`src/rtl/uart_tx_fifo.sv`:
```
// -----------------------------------------------------------------------------
// uart_tx_fifo
//   Buffered 8N1/8N2 UART transmitter for the board-level debug/loader path.
//   Bytes are accepted through a req/ack handshake into a small FIFO and are
//   serialized LSB-first at one bit per DIVIDER clock cycles. While bytes are
//   queued, frames are sent back-to-back with no idle gap between them.
//
// Parameters
//   DIVIDER    clock cycles per serial bit (>= 2)
//   FIFO_DEPTH byte queue depth (power of two, >= 2)
//   STOP_BITS  stop bits per frame (1 or 2)
//
// Ports
//   clk_i    in   system clock, all state on the rising edge
//   arst_i   in   asynchronous reset, active-high
//   req_i    in   byte write request
//   data_i   in   byte to send, taken on an edge where req_i & ack_o
//   ack_o    out  FIFO can accept a byte (not full), decoded from the count
//   tx_o     out  serial line, idle high, registered
//   busy_o   out  frame in progress or bytes still queued, registered
//   level_o  out  bytes queued, not counting the byte being shifted out
// -----------------------------------------------------------------------------
module uart_tx_fifo #(
    parameter int DIVIDER    = 868,
    parameter int FIFO_DEPTH = 8,
    parameter int STOP_BITS  = 1
) (
    input  logic                          clk_i,
    input  logic                          arst_i,
    input  logic                          req_i,
    input  logic [7:0]                    data_i,
    output logic                          ack_o,
    output logic                          tx_o,
    output logic                          busy_o,
    output logic [$clog2(FIFO_DEPTH):0]   level_o
);

    localparam int CNT_W = $clog2(DIVIDER);
    localparam int PTR_W = $clog2(FIFO_DEPTH);
    localparam int LVL_W = PTR_W + 1;

    localparam logic [CNT_W-1:0] BAUD_RELOAD = CNT_W'(DIVIDER - 1);
    localparam logic [CNT_W-1:0] BAUD_ZERO   = {CNT_W{1'b0}};
    localparam logic [LVL_W-1:0] LVL_FULL    = LVL_W'(FIFO_DEPTH);
    localparam logic [LVL_W-1:0] LVL_EMPTY   = {LVL_W{1'b0}};
    localparam logic [0:0]       STOP_LAST   = 1'(STOP_BITS - 1);

    localparam logic [1:0] ST_IDLE  = 2'd0;
    localparam logic [1:0] ST_START = 2'd1;
    localparam logic [1:0] ST_DATA  = 2'd2;
    localparam logic [1:0] ST_STOP  = 2'd3;

    // FIFO storage and bookkeeping
    logic [7:0]        mem_r [FIFO_DEPTH];
    logic [PTR_W-1:0]  wr_ptr_r;
    logic [PTR_W-1:0]  rd_ptr_r;
    logic [LVL_W-1:0]  count_r;

    // Serializer state
    logic [1:0]        state_r;
    logic [CNT_W-1:0]  baud_cnt_r;
    logic [2:0]        bit_cnt_r;
    logic [0:0]        stop_cnt_r;
    logic [7:0]        shift_r;
    logic              tx_r;
    logic              busy_r;

    // Next-state values
    logic              push_s;
    logic              pop_s;
    logic              fifo_avail_s;
    logic              baud_done_s;
    logic [7:0]        fifo_head_s;
    logic [LVL_W-1:0]  count_n_s;
    logic [1:0]        state_n_s;
    logic [CNT_W-1:0]  baud_n_s;
    logic [2:0]        bit_n_s;
    logic [0:0]        stop_n_s;
    logic [7:0]        shift_n_s;
    logic              tx_n_s;
    logic              busy_n_s;

    assign ack_o        = (count_r != LVL_FULL);
    assign push_s       = req_i & ack_o;
    assign fifo_avail_s = (count_r != LVL_EMPTY);
    assign fifo_head_s  = mem_r[rd_ptr_r];
    assign baud_done_s  = (baud_cnt_r == BAUD_ZERO);

    assign tx_o    = tx_r;
    assign busy_o  = busy_r;
    assign level_o = count_r;

    // Occupancy update; a push and a pop on the same edge cancel out
    always_comb begin
        count_n_s = count_r;
        case ({push_s, pop_s})
            2'b10:   count_n_s = count_r + LVL_W'(1);
            2'b01:   count_n_s = count_r - LVL_W'(1);
            default: count_n_s = count_r;
        endcase
    end

    // Frame sequencer: start bit, eight data bits LSB-first, stop bit(s)
    always_comb begin
        state_n_s = state_r;
        baud_n_s  = baud_cnt_r;
        bit_n_s   = bit_cnt_r;
        stop_n_s  = stop_cnt_r;
        shift_n_s = shift_r;
        tx_n_s    = tx_r;
        pop_s     = 1'b0;
        case (state_r)
            ST_IDLE: begin
                tx_n_s = 1'b1;
                if (fifo_avail_s) begin
                    pop_s     = 1'b1;
                    shift_n_s = fifo_head_s;
                    baud_n_s  = BAUD_RELOAD;
                    tx_n_s    = 1'b0;
                    state_n_s = ST_START;
                end else begin
                    state_n_s = ST_IDLE;
                end
            end
            ST_START: begin
                if (baud_done_s) begin
                    tx_n_s    = shift_r[0];
                    bit_n_s   = 3'd0;
                    baud_n_s  = BAUD_RELOAD;
                    state_n_s = ST_DATA;
                end else begin
                    baud_n_s  = baud_cnt_r - CNT_W'(1);
                end
            end
            ST_DATA: begin
                if (baud_done_s) begin
                    baud_n_s = BAUD_RELOAD;
                    if (bit_cnt_r == 3'd7) begin
                        tx_n_s    = 1'b1;
                        stop_n_s  = 1'b0;
                        state_n_s = ST_STOP;
                    end else begin
                        // shift_r[1] is the bit that becomes shift_r[0] after this edge
                        shift_n_s = {1'b0, shift_r[7:1]};
                        tx_n_s    = shift_r[1];
                        bit_n_s   = bit_cnt_r + 3'd1;
                    end
                end else begin
                    baud_n_s = baud_cnt_r - CNT_W'(1);
                end
            end
            ST_STOP: begin
                if (baud_done_s) begin
                    baud_n_s = BAUD_RELOAD;
                    if (stop_cnt_r == STOP_LAST) begin
                        // Chain straight into the next start bit when data is waiting
                        if (fifo_avail_s) begin
                            pop_s     = 1'b1;
                            shift_n_s = fifo_head_s;
                            tx_n_s    = 1'b0;
                            state_n_s = ST_START;
                        end else begin
                            tx_n_s    = 1'b1;
                            state_n_s = ST_IDLE;
                        end
                    end else begin
                        stop_n_s = stop_cnt_r + 1'b1;
                    end
                end else begin
                    baud_n_s = baud_cnt_r - CNT_W'(1);
                end
            end
            default: begin
                tx_n_s    = 1'b1;
                state_n_s = ST_IDLE;
            end
        endcase
    end

    // Busy looks ahead so it rises on the push edge and falls with the last stop cycle
    always_comb begin
        busy_n_s = (state_n_s != ST_IDLE) || (count_n_s != LVL_EMPTY);
    end

    // FIFO data array; contents need no reset because count gates every read
    always_ff @(posedge clk_i) begin
        if (push_s) begin
            mem_r[wr_ptr_r] <= data_i;
        end
    end

    // FIFO pointers and occupancy; pointers wrap naturally at the power-of-two depth
    always_ff @(posedge clk_i or posedge arst_i) begin
        if (arst_i) begin
            wr_ptr_r <= {PTR_W{1'b0}};
            rd_ptr_r <= {PTR_W{1'b0}};
            count_r  <= LVL_EMPTY;
        end else begin
            if (push_s) begin
                wr_ptr_r <= wr_ptr_r + PTR_W'(1);
            end
            if (pop_s) begin
                rd_ptr_r <= rd_ptr_r + PTR_W'(1);
            end
            count_r <= count_n_s;
        end
    end

    // Serializer registers; reset drives the line idle high at once
    always_ff @(posedge clk_i or posedge arst_i) begin
        if (arst_i) begin
            state_r    <= ST_IDLE;
            baud_cnt_r <= BAUD_ZERO;
            bit_cnt_r  <= 3'd0;
            stop_cnt_r <= 1'b0;
            shift_r    <= 8'h00;
            tx_r       <= 1'b1;
            busy_r     <= 1'b0;
        end else begin
            state_r    <= state_n_s;
            baud_cnt_r <= baud_n_s;
            bit_cnt_r  <= bit_n_s;
            stop_cnt_r <= stop_n_s;
            shift_r    <= shift_n_s;
            tx_r       <= tx_n_s;
            busy_r     <= busy_n_s;
        end
    end

endmodule

```
`config.mk`:
```
export PLATFORM = asap7
export DESIGN_NAME = uart_tx_fifo
export DESIGN_NICKNAME = d
export VERILOG_FILES = /design/src/rtl/uart_tx_fifo.sv
export SDC_FILE = /design/constraint.sdc
export NUM_CORES = 1
export LEC_CHECK = 0
export ABC_AREA = 1
export BUFFER_PORTS_ARGS = -buffer_cell BUFx2_ASAP7_75t_R
export CORE_MARGIN = 2
export CORE_UTILIZATION = 52
export CORNER = TC
export CTS_CLUSTER_DIAMETER = 30
export CTS_CLUSTER_SIZE = 8
export DETAILED_ROUTE_END_ITERATION = 12
export PLACE_DENSITY = 0.71
export SLEW_MARGIN = 20
export SYNTH_ARGS = -nofsm -noshare
export SYNTH_HDL_FRONTEND = slang
export SYNTH_SLANG_ARGS = --single-unit
```
`constraint.sdc`:
```
# times in ps, capacitances in fF
create_clock -name clk_i -period 350 [get_ports clk_i]
set_input_delay 52.5 -clock clk_i [delete_from_list [all_inputs] [get_ports clk_i]]
set_output_delay 52.5 -clock clk_i [all_outputs]
set_load 1 [all_outputs]
```
`asap7_excerpts/config.mk`:
```
# Excerpt of asap7/config.mk
# A value set with ?= is a default, which the design's own settings replace.
export DONT_USE_CELLS          = *x1p*_ASAP7* *xp*_ASAP7*
export DONT_USE_CELLS          += SDF* ICG*
export IO_PLACER_H             ?= M4
export IO_PLACER_V             ?= M5
export MIN_ROUTING_LAYER       ?= M2
export MIN_CLK_ROUTING_LAYER   ?= M4
export MAX_ROUTING_LAYER       ?= M7
```
`asap7_excerpts/tech.lef`:
```
# Excerpt of asap7/lef/asap7_tech_1x_201209.lef
LAYER M1
  TYPE ROUTING ;
  DIRECTION VERTICAL ;
  PITCH 0.036 ;
  WIDTH 0.018 ;
END M1
LAYER M2
  TYPE ROUTING ;
  DIRECTION HORIZONTAL ;
  WIDTH 0.018 ;
  PITCH 0.045 0.036 ;
END M2
LAYER M3
  TYPE ROUTING ;
  DIRECTION VERTICAL ;
  PITCH 0.036 ;
  WIDTH 0.018 ;
END M3
LAYER M4
  TYPE ROUTING ;
  DIRECTION HORIZONTAL ;
  PITCH 0.048 ;
  WIDTH 0.024 ;
END M4
LAYER M5
  TYPE ROUTING ;
  DIRECTION VERTICAL ;
  PITCH 0.048 ;
  WIDTH 0.024 ;
END M5
LAYER M6
  TYPE ROUTING ;
  DIRECTION HORIZONTAL ;
  PITCH 0.064 ;
  WIDTH 0.032 ;
END M6
LAYER M7
  TYPE ROUTING ;
  DIRECTION VERTICAL ;
  PITCH 0.064 ;
  WIDTH 0.032 ;
  TYPE ROUTING ;
  DIRECTION VERTICAL ;
END M7
# Excerpt of asap7/lef/asap7sc7p5t_28_R_1x_220121a.lef
SITE asap7sc7p5t
  CLASS CORE ;
  SIZE 0.054 BY 0.270 ;
END asap7sc7p5t
```
`asap7_excerpts/setRC.tcl`:
```
# Excerpt of asap7/setRC.tcl
# kohm/um and fF/um, for estimates until the routed wires are extracted.
set_layer_rc -layer M2 -resistance 4.62311E-02 -capacitance 1.84542E-01
set_layer_rc -layer M3 -resistance 3.63251E-02 -capacitance 1.53955E-01
set_layer_rc -layer M4 -resistance 2.03083E-02 -capacitance 1.89434E-01
set_layer_rc -layer M5 -resistance 1.93005E-02 -capacitance 1.71593E-01
set_layer_rc -layer M6 -resistance 1.18619E-02 -capacitance 1.76146E-01
set_layer_rc -layer M7 -resistance 1.25311E-02 -capacitance 1.47030E-01
set_wire_rc -signal -resistance 3.23151E-02 -capacitance 1.73323E-01
set_wire_rc -clock -resistance 5.13971E-02 -capacitance 1.44549E-01
```
`asap7_excerpts/cells.lib`:
```
/* An excerpt, not the whole library; the values are those that the flow read. Cells: for some kinds
   of gate, the type with the most instances after synthesis of the first run. Some cells of the
   worst setup path after layout of the first run are included. Delay tables are given for some arcs
   of that path. Units and nominal conditions, the same in each file, are given once. Everything
   else is left out. */
/* asap7/lib/NLDM/asap7sc7p5t_AO_RVT_TT_nldm_211120.lib.gz */
library (asap7sc7p5t_AO_RVT_TT_nldm_211120) {
  delay_model : table_lookup;
  capacitive_load_unit (1,ff);
  leakage_power_unit : "1pW";
  time_unit : "1ps";
  voltage_unit : "1V";
  input_threshold_pct_fall : 50;
  input_threshold_pct_rise : 50;
  nom_temperature : 25;
  nom_voltage : 0.7;
  output_threshold_pct_fall : 50;
  output_threshold_pct_rise : 50;
  slew_lower_threshold_pct_fall : 10;
  slew_lower_threshold_pct_rise : 10;
  slew_upper_threshold_pct_fall : 90;
  slew_upper_threshold_pct_rise : 90;
  operating_conditions (PVT_0P7V_25C) {
    process : 1;
    temperature : 25;
    voltage : 0.7;
  }
  cell (AO21x1_ASAP7_75t_R) {
    area : 0.08748;
    leakage_power () {
      value : 121.333;
    }
    pin (Y) {
      direction : output;
      function : "(A1 * A2) + (B)";
    }
    pin (A1) {
      direction : input;
      capacitance : 0.556025;
    }
    pin (A2) {
      direction : input;
      capacitance : 0.57002;
    }
    pin (B) {
      direction : input;
      capacitance : 0.570737;
    }
  }
}
/* asap7/lib/NLDM/asap7sc7p5t_INVBUF_RVT_TT_nldm_220122.lib.gz */
library (asap7sc7p5t_INVBUF_RVT_TT_nldm_211120) {
  cell (INVx1_ASAP7_75t_R) {
    area : 0.04374;
    leakage_power () {
      value : 51.1588;
    }
    pin (Y) {
      direction : output;
      function : "!A";
    }
    pin (A) {
      direction : input;
      capacitance : 0.619928;
    }
  }
}
/* asap7/lib/NLDM/asap7sc7p5t_SEQ_RVT_TT_nldm_220123.lib */
library (asap7sc7p5t_SEQ_RVT_TT_nldm_220123) {
  lu_table_template (delay_template_7x7) {
    variable_1 : input_net_transition;
    variable_2 : total_output_net_capacitance;
  }
  cell (DFFASRHQNx1_ASAP7_75t_R) {
    area : 0.37908;
    pin (QN) {
      direction : output;
      function : "IQN";
      timing () {
        related_pin : "CLK";
        timing_sense : non_unate;
        timing_type : rising_edge;
        cell_fall (delay_template_7x7) {
          index_1 ("5, 10, 20, 40, 80, 160, 320");
          index_2 ("0.72, 1.44, 2.88, 5.76, 11.52, 23.04, 46.08");
          values ( \
            "52.3163, 58.133, 67.2161, 80.6453, 102.26, 141.037, 216.121", \
            "54.0278, 59.8579, 68.9454, 82.3745, 103.994, 142.767, 217.848", \
            "57.3852, 63.2169, 72.3062, 85.7377, 107.359, 146.133, 221.215", \
            "63.0432, 68.8819, 77.9739, 91.4094, 113.046, 151.79, 226.828", \
            "71.2421, 77.1001, 86.1947, 99.6339, 121.274, 160.028, 235.072", \
            "82.509, 88.3227, 97.4044, 110.844, 132.466, 171.227, 246.26", \
            "97.6352, 103.419, 112.47, 125.896, 147.549, 186.348, 261.403" \
          );
        }
      }
    }
    pin (CLK) {
      direction : input;
      capacitance : 0.462899;
    }
    pin (D) {
      direction : input;
      capacitance : 0.561679;
    }
    pin (RESETN) {
      direction : input;
      capacitance : 0.73979;
    }
    pin (SETN) {
      direction : input;
      capacitance : 1.07945;
    }
    ff (IQN,IQNN) {
      clear : "!SETN";
      clocked_on : "CLK";
      next_state : "!D";
      preset : "!RESETN";
    }
  }
  cell (DFFHQNx1_ASAP7_75t_R) {
    area : 0.2916;
    leakage_power () {
      value : 229.737;
    }
    pin (QN) {
      direction : output;
      function : "IQN";
    }
    pin (CLK) {
      direction : input;
      capacitance : 0.474736;
    }
    pin (D) {
      direction : input;
      capacitance : 0.558822;
    }
    ff (IQN,IQNN) {
      clocked_on : "CLK";
      next_state : "!D";
    }
  }
}
/* asap7/lib/NLDM/asap7sc7p5t_SIMPLE_RVT_TT_nldm_211120.lib.gz */
library (asap7sc7p5t_SIMPLE_RVT_TT_nldm_211120) {
  lu_table_template (delay_template_7x7_x1) {
    variable_1 : input_net_transition;
    variable_2 : total_output_net_capacitance;
  }
  cell (NAND2x1_ASAP7_75t_R) {
    area : 0.08748;
    leakage_power () {
      value : 91.2355;
    }
    pin (Y) {
      direction : output;
      function : "(!A) + (!B)";
      timing () {
        related_pin : "A";
        timing_sense : negative_unate;
        timing_type : combinational;
        cell_rise (delay_template_7x7_x1) {
          index_1 ("5, 10, 20, 40, 80, 160, 320");
          index_2 ("0.72, 1.44, 2.88, 5.76, 11.52, 23.04, 46.08");
          values ( \
            "10.3771, 13.3413, 19.1228, 30.5845, 53.379, 98.8811, 189.833", \
            "12.0925, 15.154, 20.9162, 32.3863, 55.2153, 100.62, 191.583", \
            "15.7507, 18.7545, 24.5881, 36.0576, 58.8838, 104.254, 195.214", \
            "21.3315, 25.3203, 32.1452, 43.7216, 66.2966, 111.945, 202.613", \
            "29.1912, 34.8475, 43.9521, 58.3469, 81.6269, 126.7, 217.199", \
            "40.4332, 48.1528, 60.5689, 80.4883, 110.823, 157.212, 247.532", \
            "57.4361, 67.6185, 84.5849, 111.54, 153.242, 214.379, 309.309" \
          );
        }
      }
    }
    pin (A) {
      direction : input;
      capacitance : 0.990183;
    }
    pin (B) {
      direction : input;
      capacitance : 0.990331;
    }
  }
  cell (NOR2x1_ASAP7_75t_R) {
    area : 0.08748;
    leakage_power () {
      value : 82.0628;
    }
    pin (Y) {
      direction : output;
      function : "(!A * !B)";
    }
    pin (A) {
      direction : input;
      capacitance : 1.00136;
    }
    pin (B) {
      direction : input;
      capacitance : 1.01718;
    }
  }
}
```
**Word level (Yosys, flattened, before mapping)**

Memory sizes are Yosys's and may differ from the RTL's.
Index checks and enable logic that the tools add are counted.

- Register bits after elaboration: 36
- Output and inout bits: 7
- Input bits: 11
- Memories kept: 1
- RAM bits: 64
- Word-level logic and storage cells: 86

- Bitwise operators: 1
- Add/subtract/negate cells: 7
- Reductions and logical operators: 14
- Eq/ne operators: 14
- Multiplexer cells: 39

Memory list:

| memory | words | width | rd ports | clocked after memory_dff | wr ports | RTL line | RTL |
|---|---|---|---|---|---|---|---|
| mem_r | 8 | 8 | 1 | 0 | 1 | 54 | `logic [7:0] mem_r [FIFO_DEPTH];` |

Operator list:

| cell | count |
|---|---|
| $mux 8 | 5 |
| $pmux 8 s3 | 1 |
| $mux 10 | 2 |
| $pmux 10 s2 | 1 |
| $mux 1 | 16 |
| $ne 2x2->1 const B | 7 |
| $reduce_and 4->1 | 3 |
| $logic_not 10->1 | 1 |
| $mux 2 | 5 |
| $sub 10x1->10 const B | 1 |
| $add 3x1->3 const B | 3 |
| $mux 3 | 3 |
| $pmux 2 s4 | 1 |
| $pmux 4 s2 | 1 |
| $reduce_bool 4->1 | 2 |
| $eq 2x2->1 const B | 3 |
| $pmux 3 s2 | 1 |
| $reduce_bool 2->1 | 3 |
| $reduce_and 5->1 | 1 |
| $add 4x1->4 const B | 1 |
| $eq 2x1->1 const B | 2 |
| $ne 4x4->1 const B | 1 |
| $pmux 1 s2 | 2 |
| $pmux 1 s4 | 1 |
| 8 further kinds | 8 |

**Longest topological paths before layout**

Gate-level depths: netlist of the first run.

- Depth in word-level cells: 9
- Mapped depth: 10
- Mapped depth without buffers: 10

**Worst setup path after synthesis of the first run**

No wires, ideal clock.

- Path type: reg2reg
- Start: reg baud_cnt_r[0]
- End: reg tx_r (netlist: tx_o)
- Setup slack: 27.7 ps
- Cell stages (with the launch flop): 9
- Required time: 322.8 ps
- Path buffers: 0
- Data arrival time: 295.1 ps
- Clock period less this slack: 322.3 ps
- Setup time: 27.2 ps
- Cell sequence: DFFASRHQNx1 NAND2x1 NOR2x1 NAND2x1 NOR2x1 NOR2x1 INVx1 OA211x2 AOI22x1

- Longest elaborated chain between the ends: 3
- Elaborated cells between the ends (all ways): 5
- Those cells by class: eq/ne: 3; reduce/logical: 2

RTL lines:

| element | RTL line | RTL |
|---|---|---|
| from (decl) | 61 | `logic [CNT_W-1:0] baud_cnt_r;` |
| from (signal assigned) | 221 | `baud_cnt_r <= baud_n_s;` |
| $logic_not 10->1 (*) | 87 | `assign baud_done_s = (baud_cnt_r == BAUD_ZERO);` |
| $ne 2x2->1 (no line) | - |  |
| $reduce_and 4->1 (no line) (*) | - |  |
| to (signal assigned) | 225 | `tx_r <= tx_n_s;` |
| to (decl) | 65 | `logic tx_r;` |

Mark *: on every way between the ends. The rest lies on a longest branch, timed or not.
A chain may end at the register's enable or synchronous reset.

**Worst setup path in the final report of the first run**

- Start: reg baud_cnt_r[0]
- End: reg count_r[3] (netlist: level_o[3])

- Longest elaborated chain between the ends: 5
- Elaborated cells between the ends (all ways): 6
- Those cells by class: eq/ne: 2; mux: 3; reduce/logical: 1

RTL lines:

| element | RTL line | RTL |
|---|---|---|
| $logic_not 10->1 (*) | 87 |  |
| $mux 1 (*) | 153 | `if (baud_done_s) begin` |
| $pmux 1 s2 (*) | 112 | `case (state_r)` |
| $eq 2x1->1 or $eq 2x2->1 (tied branches) | 96 | `case ({push_s, pop_s})` |
| $pmux 4 s2 (*) | 96 |  |
| via count_n_s[3] | 74 | `logic [LVL_W-1:0] count_n_s;` |
| to (signal assigned) | 205 | `count_r <= count_n_s;` |
| to (decl) | 57 | `logic [LVL_W-1:0] count_r;` |

Mark *: on every way through the listed nets, which the timed path passes. The rest lies on a longest branch.

**Cells and area after synthesis of the first run, for the excerpt's cell types**

Cells by type:

| cell type | count | area (sq um) |
|---|---|---|
| AO21x1 | 134 | 11.722 |
| NOR2x1 | 83 | 7.261 |
| DFFHQNx1 | 64 | 18.662 |
| DFFASRHQNx1 | 35 | 13.268 |
| INVx1 | 33 | 1.443 |
| NAND2x1 | 28 | 2.449 |
| types not in the excerpt (29) | 139 | 15.134 |
| all cells | 516 | 69.940 |

**Worst setup path after layout of the first run, arc by arc**

With extracted wires. A load is pins plus wire; the timer also models wire resistance, so a delay can differ from the table's value at that load.

- Path type: reg2reg
- Clock arrival at the launching flip-flop: 65.3 ps

Arcs:

| cell type | arc | edge in and out | wire delay to the input (ps) | slew at the input (ps) | fanout | output load (fF) | arc delay (ps) | output arrival (ps) |
|---|---|---|---|---|---|---|---|---|
| DFFASRHQNx1 | CLK->QN | rise->fall | 0.0 | 27.5 | 4 | 2.92 | 74.5 | 139.8 |
| NAND2x1 | A->Y | fall->rise | 0.1 | 38.6 | 3 | 3.02 | 32.1 | 172.1 |
| NOR2x1 | A->Y | rise->fall | 0.2 | 37.9 | 5 | 4.39 | 32.2 | 204.5 |
| NAND2x1 | A->Y | fall->rise | 0.4 | 40.0 | 2 | 1.76 | 26.8 | 231.8 |
| NOR2x1 | B->Y | rise->fall | 0.1 | 28.4 | 5 | 4.25 | 26.9 | 258.8 |
| AOI21x1 | A2->Y | fall->rise | 0.4 | 35.9 | 2 | 2.39 | 24.5 | 283.6 |
| AND4x2 | A->Y | rise->rise | 0.4 | 31.2 | 2 | 2.18 | 42.0 | 326.1 |
| AOI21x1 | A2->Y | rise->fall | 0.1 | 20.3 | 1 | 1.02 | 12.0 | 338.2 |
| XOR2x2 | A->Y | fall->rise | 0.1 | 14.6 | 1 | 0.69 | 33.3 | 371.6 |

- Data arrival time: 371.6 ps
- Required time: 400.9 ps
- Setup slack: 29.3 ps

==> results by group, run 1 <==
Finish
  • Most common cell after layout, fill and taps aside: AO21x1
  • Area growth syn-to-layout: 9.80%
  • Fin nets: slightly below 600
  • Share of cells above drive strength 1: 0.197
  • Finished Layout Cells: 662
  • Design area: about 77 µm²
  • Final Util: 0.589
  • Register area: between 30 and 40 µm²
  • Filler cells: roughly 700
  • Most frequent cells in the layout: AO21x1 (134), NOR2x1 (83), DFFHQNx1 (64)
  • Antenna diodes: 0
  • Area of the multi-input gates: between 30 and 40 µm²

Synthesis
  • Yosys Warn Count: 1
  • Synth Area per Inst: between 0.1 and 0.15 µm²
  • Yosys reg bits: slightly below 100
  • Distinct cells, synth: 35
  • Seq/Total Area, Yosys: 0.457
  • Cells after Synth: 516
  • Ys flop type: DFFHQNx1
  • Asr flop ratio synth: 0.354
  • Netlist Area Pre-Place: between 60 and 70 µm²

Detailed routing
  • Via-to-Cell Ratio: around 7
  • M3 routed WL: 579 µm
  • Routed wl M4: just under 80 µm
  • Pre-antenna DRT Iters: 3
  • Drt drc: 0
  • Antenna-violating nets left: 0
  • Top layer in use: M5
  • First DRT Iteration DRCs: 97
  • Routed len/inst: 1.80 µm
  • Final wirelength: about 1.2 mm
  • Wl on M2: approximately 500 µm
  • Via count: 4502

Floorplan
  • I/O pins: 18
  • Core area: around 130 µm²
  • Initial Util: 0.536
  • Die height: around 16 µm
  • Die ar.: 243 µm²
  • Die span in x: ~16 µm
  • # rows: 42

Clocking
  • H-tree Lvls: 3
  • Clk sinks: around 100
  • Root buffer cell: BUFx4
  • Clock transition at path regs: roughly 29 ps
  • CTS tree: done
  • TritonCTS Buffers: 9
  • Post-CTS sizing: 0
  • Cts hold-fix bufs: 0
  • Setup Buffers After CTS: 0
  • Clock Latency Late Sink: roughly 67 ps
  • CTS max path bufs: 2

STA
  • Hold Vio Cnt, Final: 0
  • Slew HR: 0.584
  • Unrepaired setup endpoints after global routing: no
  • Final setup TNS: 0 ps
  • Final Setup Violations: 0
  • Worst-Margin Slew: ~130 ps
  • Worst Skew: roughly 5 ps
  • Tmin final: roughly 320 ps
  • Max Fclk: 3120 MHz
  • Final Cycle Share: 0.916
  • Final hold slack: roughly 7.1 ps
  • Final count of pins violating max slew: 0

Setup path
  • CP startpoint: baud_cnt_r[0]
  • Reg-to-reg startpoint: baud_cnt_r[0]
  • R2R setup slack: 29 ps
  • R2R Path End: level_o[3]
  • CP Class: flip-flop to flip-flop
  • Worst Setup EP: level_o[3]
  • CP Max Fanout: 5
  • CP Data Arrival Time: about 370 ps
  • R2R depth: 8
  • Crit. End Element: flip-flop
  • Req. time, crit path: approximately 400 ps
  • Crit path launch type: flip-flop

Outcome
  • Status: complete, no violations

Pwr
  • Lkg Pwr: 0.0633 µW
  • VDD IR-drop max: approximately 5500 µV
  • Power per cell area: around 17000 nW/µm²

Global routing
  • GRT Util Overall: 0.0617
  • First-pass GRT wire length: just under 2 mm
  • Pin count of the biggest net entering global routing: 35
  • GRT overflow: 0
  • Vias in the first global route: between 4000 and 5000

Placement
  • Post-Place Cell Area: between 70 and 80 µm²
  • Port Buffers: 17
  • DP Cell Count: roughly 650
  • Placer Congestion: between 0.5 and 0.6
  • HPWL Detailed: between 800 and 900 µm

Flow run
  • Max_cap viols: 0

Hold path
  • Hold WC Path Type: input pin to async pin
[registers in the layout, summed over array words and instances, names as in the netlist]
register / flops
mem_r: 64
baud_cnt_r: 10
shift_r: 8
level_o: 4
bit_cnt_r: 3
rd_ptr_r: 3
wr_ptr_r: 3
state_r: 2
busy_o: 1
tx_o: 1
[power breakdown]
part           leakage (µW)  internal [µW]  switching (µW)  total [µW]
logic                0.0394            239             191         430
registers            0.0211            538            97.6         635
clock network       0.00293            111             114         226
total                0.0633            888             403        1290
[cell usage after synthesis (2+ instances only)]
library cell	n	share of area
BUFx3	2	0.0025
NAND2x1	28	0.035
NAND3x1	2	0.0046
AO32x1	2	0.0033
AO21x2	17	0.025
OAI21x1	10	0.017
NOR2x1	83	0.10
OAI22x1	7	0.015
AND3x1	13	0.016
BUFx6f	3	0.0063
OR3x1	4	0.0050
NOR2x2	3	0.0063
XOR2x2	12	0.028
AND2x2	9	0.011
INVx1	33	0.021
OA21x2	6	0.0088
DFFHQNx1	64	0.27
INVx2	4	0.0033
DFFASRHQNx1	35	0.19
AO21x1	134	0.17
BUFx2	19	0.020
AOI21x1	13	0.022
[critical path: stages, from the launching register on]
cell and delay (ps):
DFFASRHQNx1 75, NAND2x1 32, NOR2x1 32, NAND2x1 27, NOR2x1 27, AOI21x1 25
AND4x2 42, AOI21x1 12, XOR2x2 33
[final cells by class]
cell class	count	area share
multi-input cells	351	0.440
flip-flops and latches	99	0.416
repair buffers	37	0.0389
well taps	84	0.0319
inverters	40	0.0253
clock buffers	12	0.0243
tie cells	35	0.0199
clock inverters	4	0.00418
[how the worst min path moves through the flow]
stage	start	to	slack (ps)	cells after the start
global route	arst_i	baud_cnt_r[9]	6	2
floorplan	shift_r[2]	shift_r[2]	56	1
finish	arst_i	baud_cnt_r[6]	7	2
detailed placement	shift_r[4]	shift_r[4]	57	1
global placement	shift_r[2]	shift_r[2]	58	1
CTS	arst_i	baud_cnt_r[3]	4	2
[metal layers]
metal | GRT usage | vias up
M4 | 0.0122 | 24
M6 | 0 | 0
M2 | 0.146 | 2512
M1 | - | 1793
M5 | 0.0191 | 0
M7 | 0 | -
M3 | 0.123 | 173
[per-stage QoR]
stage               total power [µW]  setup slack [ps]
CTS                             1290              28.2
global route                    1330              16.7
floorplan                       1030              27.7
detailed placement              1080              28.7
global placement                1070              35.6
finish                          1290              29.3
[cell families (layout without fill, tap and decap cells)]
family	Yosys count	in the layout	share of synthesized area
AO/OA/AOI/OAI	192	192	0.263
AND/OR/NAND/NOR	146	146	0.190
flip-flops	99	99	0.457
buffers and inverters	65	93	0.0600
XOR/XNOR	13	13	0.0298
other	1	35	0.000625
Power figures use the tool's default switching activity.
==> run 2: changes to the inputs <==
--- a/config.mk
+++ b/config.mk
@@ -13,6 +13,7 @@
 export CTS_CLUSTER_DIAMETER = 30
 export CTS_CLUSTER_SIZE = 8
 export DETAILED_ROUTE_END_ITERATION = 12
+export GPL_TIMING_DRIVEN = 0
 export PLACE_DENSITY = 0.71
 export SLEW_MARGIN = 20
 export SYNTH_ARGS = -nofsm -noshare
==> run 2 against run 1 <==
  * Core utilization increased by 0.94 points
  * Largest power group unchanged
  * Critical endpoint is now tx_o
  * Final cell count increased by 1.4%
  * Critical path depth unchanged
  * Highest routed layer unchanged
==> results by group, run 2 (synthesized netlist as in run 1, its figures left out) <==
Setup path
  • CP Data Arrival Time: around 380 ps
  • Req. time, crit path: 399 ps
  • Crit. End Element: flip-flop
  • Crit path launch type: flip-flop
  • CP Class: flip-flop to flip-flop
  • R2R depth: 8
  • CP Max Fanout: 5

Floorplan
  • Die ar.: ~240 µm²
  • I/O pins: 18
  • Initial Util: 0.536
  • # rows: 42
  • Die span in x: between 15 and 20 µm
  • Core area: between 100 and 150 µm²
  • Die height: about 16 µm

Flow run
  • Max_cap viols: 0

Detailed routing
  • Routed len/inst: 1.97 µm
  • Wl on M2: approximately 530 µm
  • Antenna-violating nets left: 0
  • Pre-antenna DRT Iters: 3
  • Via-to-Cell Ratio: 6.86
  • Routed wl M4: around 100 µm
  • M3 routed WL: approximately 660 µm
  • Via count: roughly 4600
  • Drt drc: 0
  • First DRT Iteration DRCs: 84
  • Final wirelength: between 1 and 1.5 mm

Clocking
  • CTS tree: done
  • Clock Latency Late Sink: roughly 70 ps
  • Clk sinks: slightly below 100
  • H-tree Lvls: 3
  • TritonCTS Buffers: 9
  • Root buffer cell: BUFx4
  • Clock transition at path regs: around 32 ps
  • CTS max path bufs: 2

Finish
  • Regs by FF count: mem_r (64), baud_cnt_r (10), shift_r (8)
  • Antenna diodes: 0
  • Share of cells above drive strength 1: 0.216
  • Filler cells: about 700
  • Fin nets: 593
  • Area growth syn-to-layout: 11.5%
  • Final Util: 0.598
  • Finished Layout Cells: 671
  • Number of flip-flops in the largest register: 64
  • Most frequent cells in the layout: AO21x1 (134), NOR2x1 (82), DFFHQNx1 (64)
  • Most common cell after layout, fill and taps aside: AO21x1
  • Largest Register: mem_r

Global routing
  • GRT Util Overall: 0.0673
  • Vias in the first global route: approximately 4300
  • First-pass GRT wire length: around 2.1 mm
  • GRT overflow: 0
  • Pin count of the biggest net entering global routing: 36

STA
  • Final setup TNS: 0 ps
  • Worst Skew: between 5 and 6 ps
  • Worst-Margin Slew: about 170 ps
  • Slew HR: 0.483
  • Final Cycle Share: 0.951
  • Tmin final: between 300 and 400 ps
  • Final Setup Violations: 0
  • Max Fclk: 3000 MHz
  • Hold Vio Cnt, Final: 0
  • Final hold slack: ~14 ps
  • Unrepaired setup endpoints after global routing: no
  • Final count of pins violating max slew: 0

Placement
  • HPWL Detailed: 948 µm
  • Placer Congestion: 0.545
  • DP Cell Count: approximately 650
  • Port Buffers: 17

Pwr
  • Final Total Pwr: about 1300 µW
  • VDD IR-drop max: about 5400 µV
  • Power per cell area: between 15000 and 20000 nW/µm²
  • Lkg Pwr: 0.0655 µW

Hold path
  • Hold WC Path Type: input pin to async pin

Outcome
  • Status: complete, no violations
run 2: worst paths after layout:
| path | from | end | slack, ps |
|---|---|---|---|
| min in group clk_i | data_i[6] | mem_r[2][6] | 15 |
| setup reg to reg | baud_cnt_r[0] | tx_o | 17 |
| max in group asynchronous | arst_i | tx_o | 254 |
| hold / removal | arst_i | wr_ptr_r[0] | 14 |
| setup / recovery | baud_cnt_r[0] | tx_o | 17 |
| hold reg to reg | shift_r[4] | shift_r[4] | 57 |
run 2: timing repair:
item,in CTS,in global routing
hold buffers,0,0
setup endpoints to repair,0,5
gates resized for setup,0,4
setup buffers,0,4
run 2: worst max-delay path, cell delays in order (launching register included):
cell and delay, ps:
DFFASRHQNx1 76, NAND2x1 37, NOR2x2 31, NAND2x2 28
NOR2x1 30, NOR2x1 28, INVx1 25, OA211x2 44
AOI22x1 15
run 2: where the power goes:
part           total, µW  switching [µW]  internal (µW)
registers            636            98.4            538
logic                443             195            247
clock network        235             123            112
total               1310             417            896
run 2: cell type report:
type,instances,area [µm²],area share
plain buffers,25,2.26,0.0290
repair buffers,21,1.59,0.0204
well taps,84,2.45,0.0314
tie cells,35,1.53,0.0196
inverters,40,1.97,0.0252
flip-flops and latches,99,31.9,0.409
clock buffers,11,1.79,0.0230
multi-input cells,351,34.0,0.436
clock inverters,5,0.481,0.00617
run 2: metal layers:
layer  up-vias  global-route usage  part of all wire
M7           -                   0                 0
M1        1810                   -                 -
M4          25              0.0143             0.077
M3         199               0.135              0.50
M2        2572               0.158              0.40
M5           0              0.0199             0.023
M6           0                   0                 0
run 2: stage by stage:
| step | setup slack [ps] | cell area (µm²) |
|---|---|---|
| 2_1_floorplan | 27.7 | 71.4 |
| 3_3_place_gp | 5.81 | 75.1 |
| 3_5_place_dp | -0.657 | 75.1 |
| 4_1_cts | 0.113 | 77.4 |
| 5_1_grt | 0.506 | 78.0 |
| 6_report | 17.1 | 78.0 |
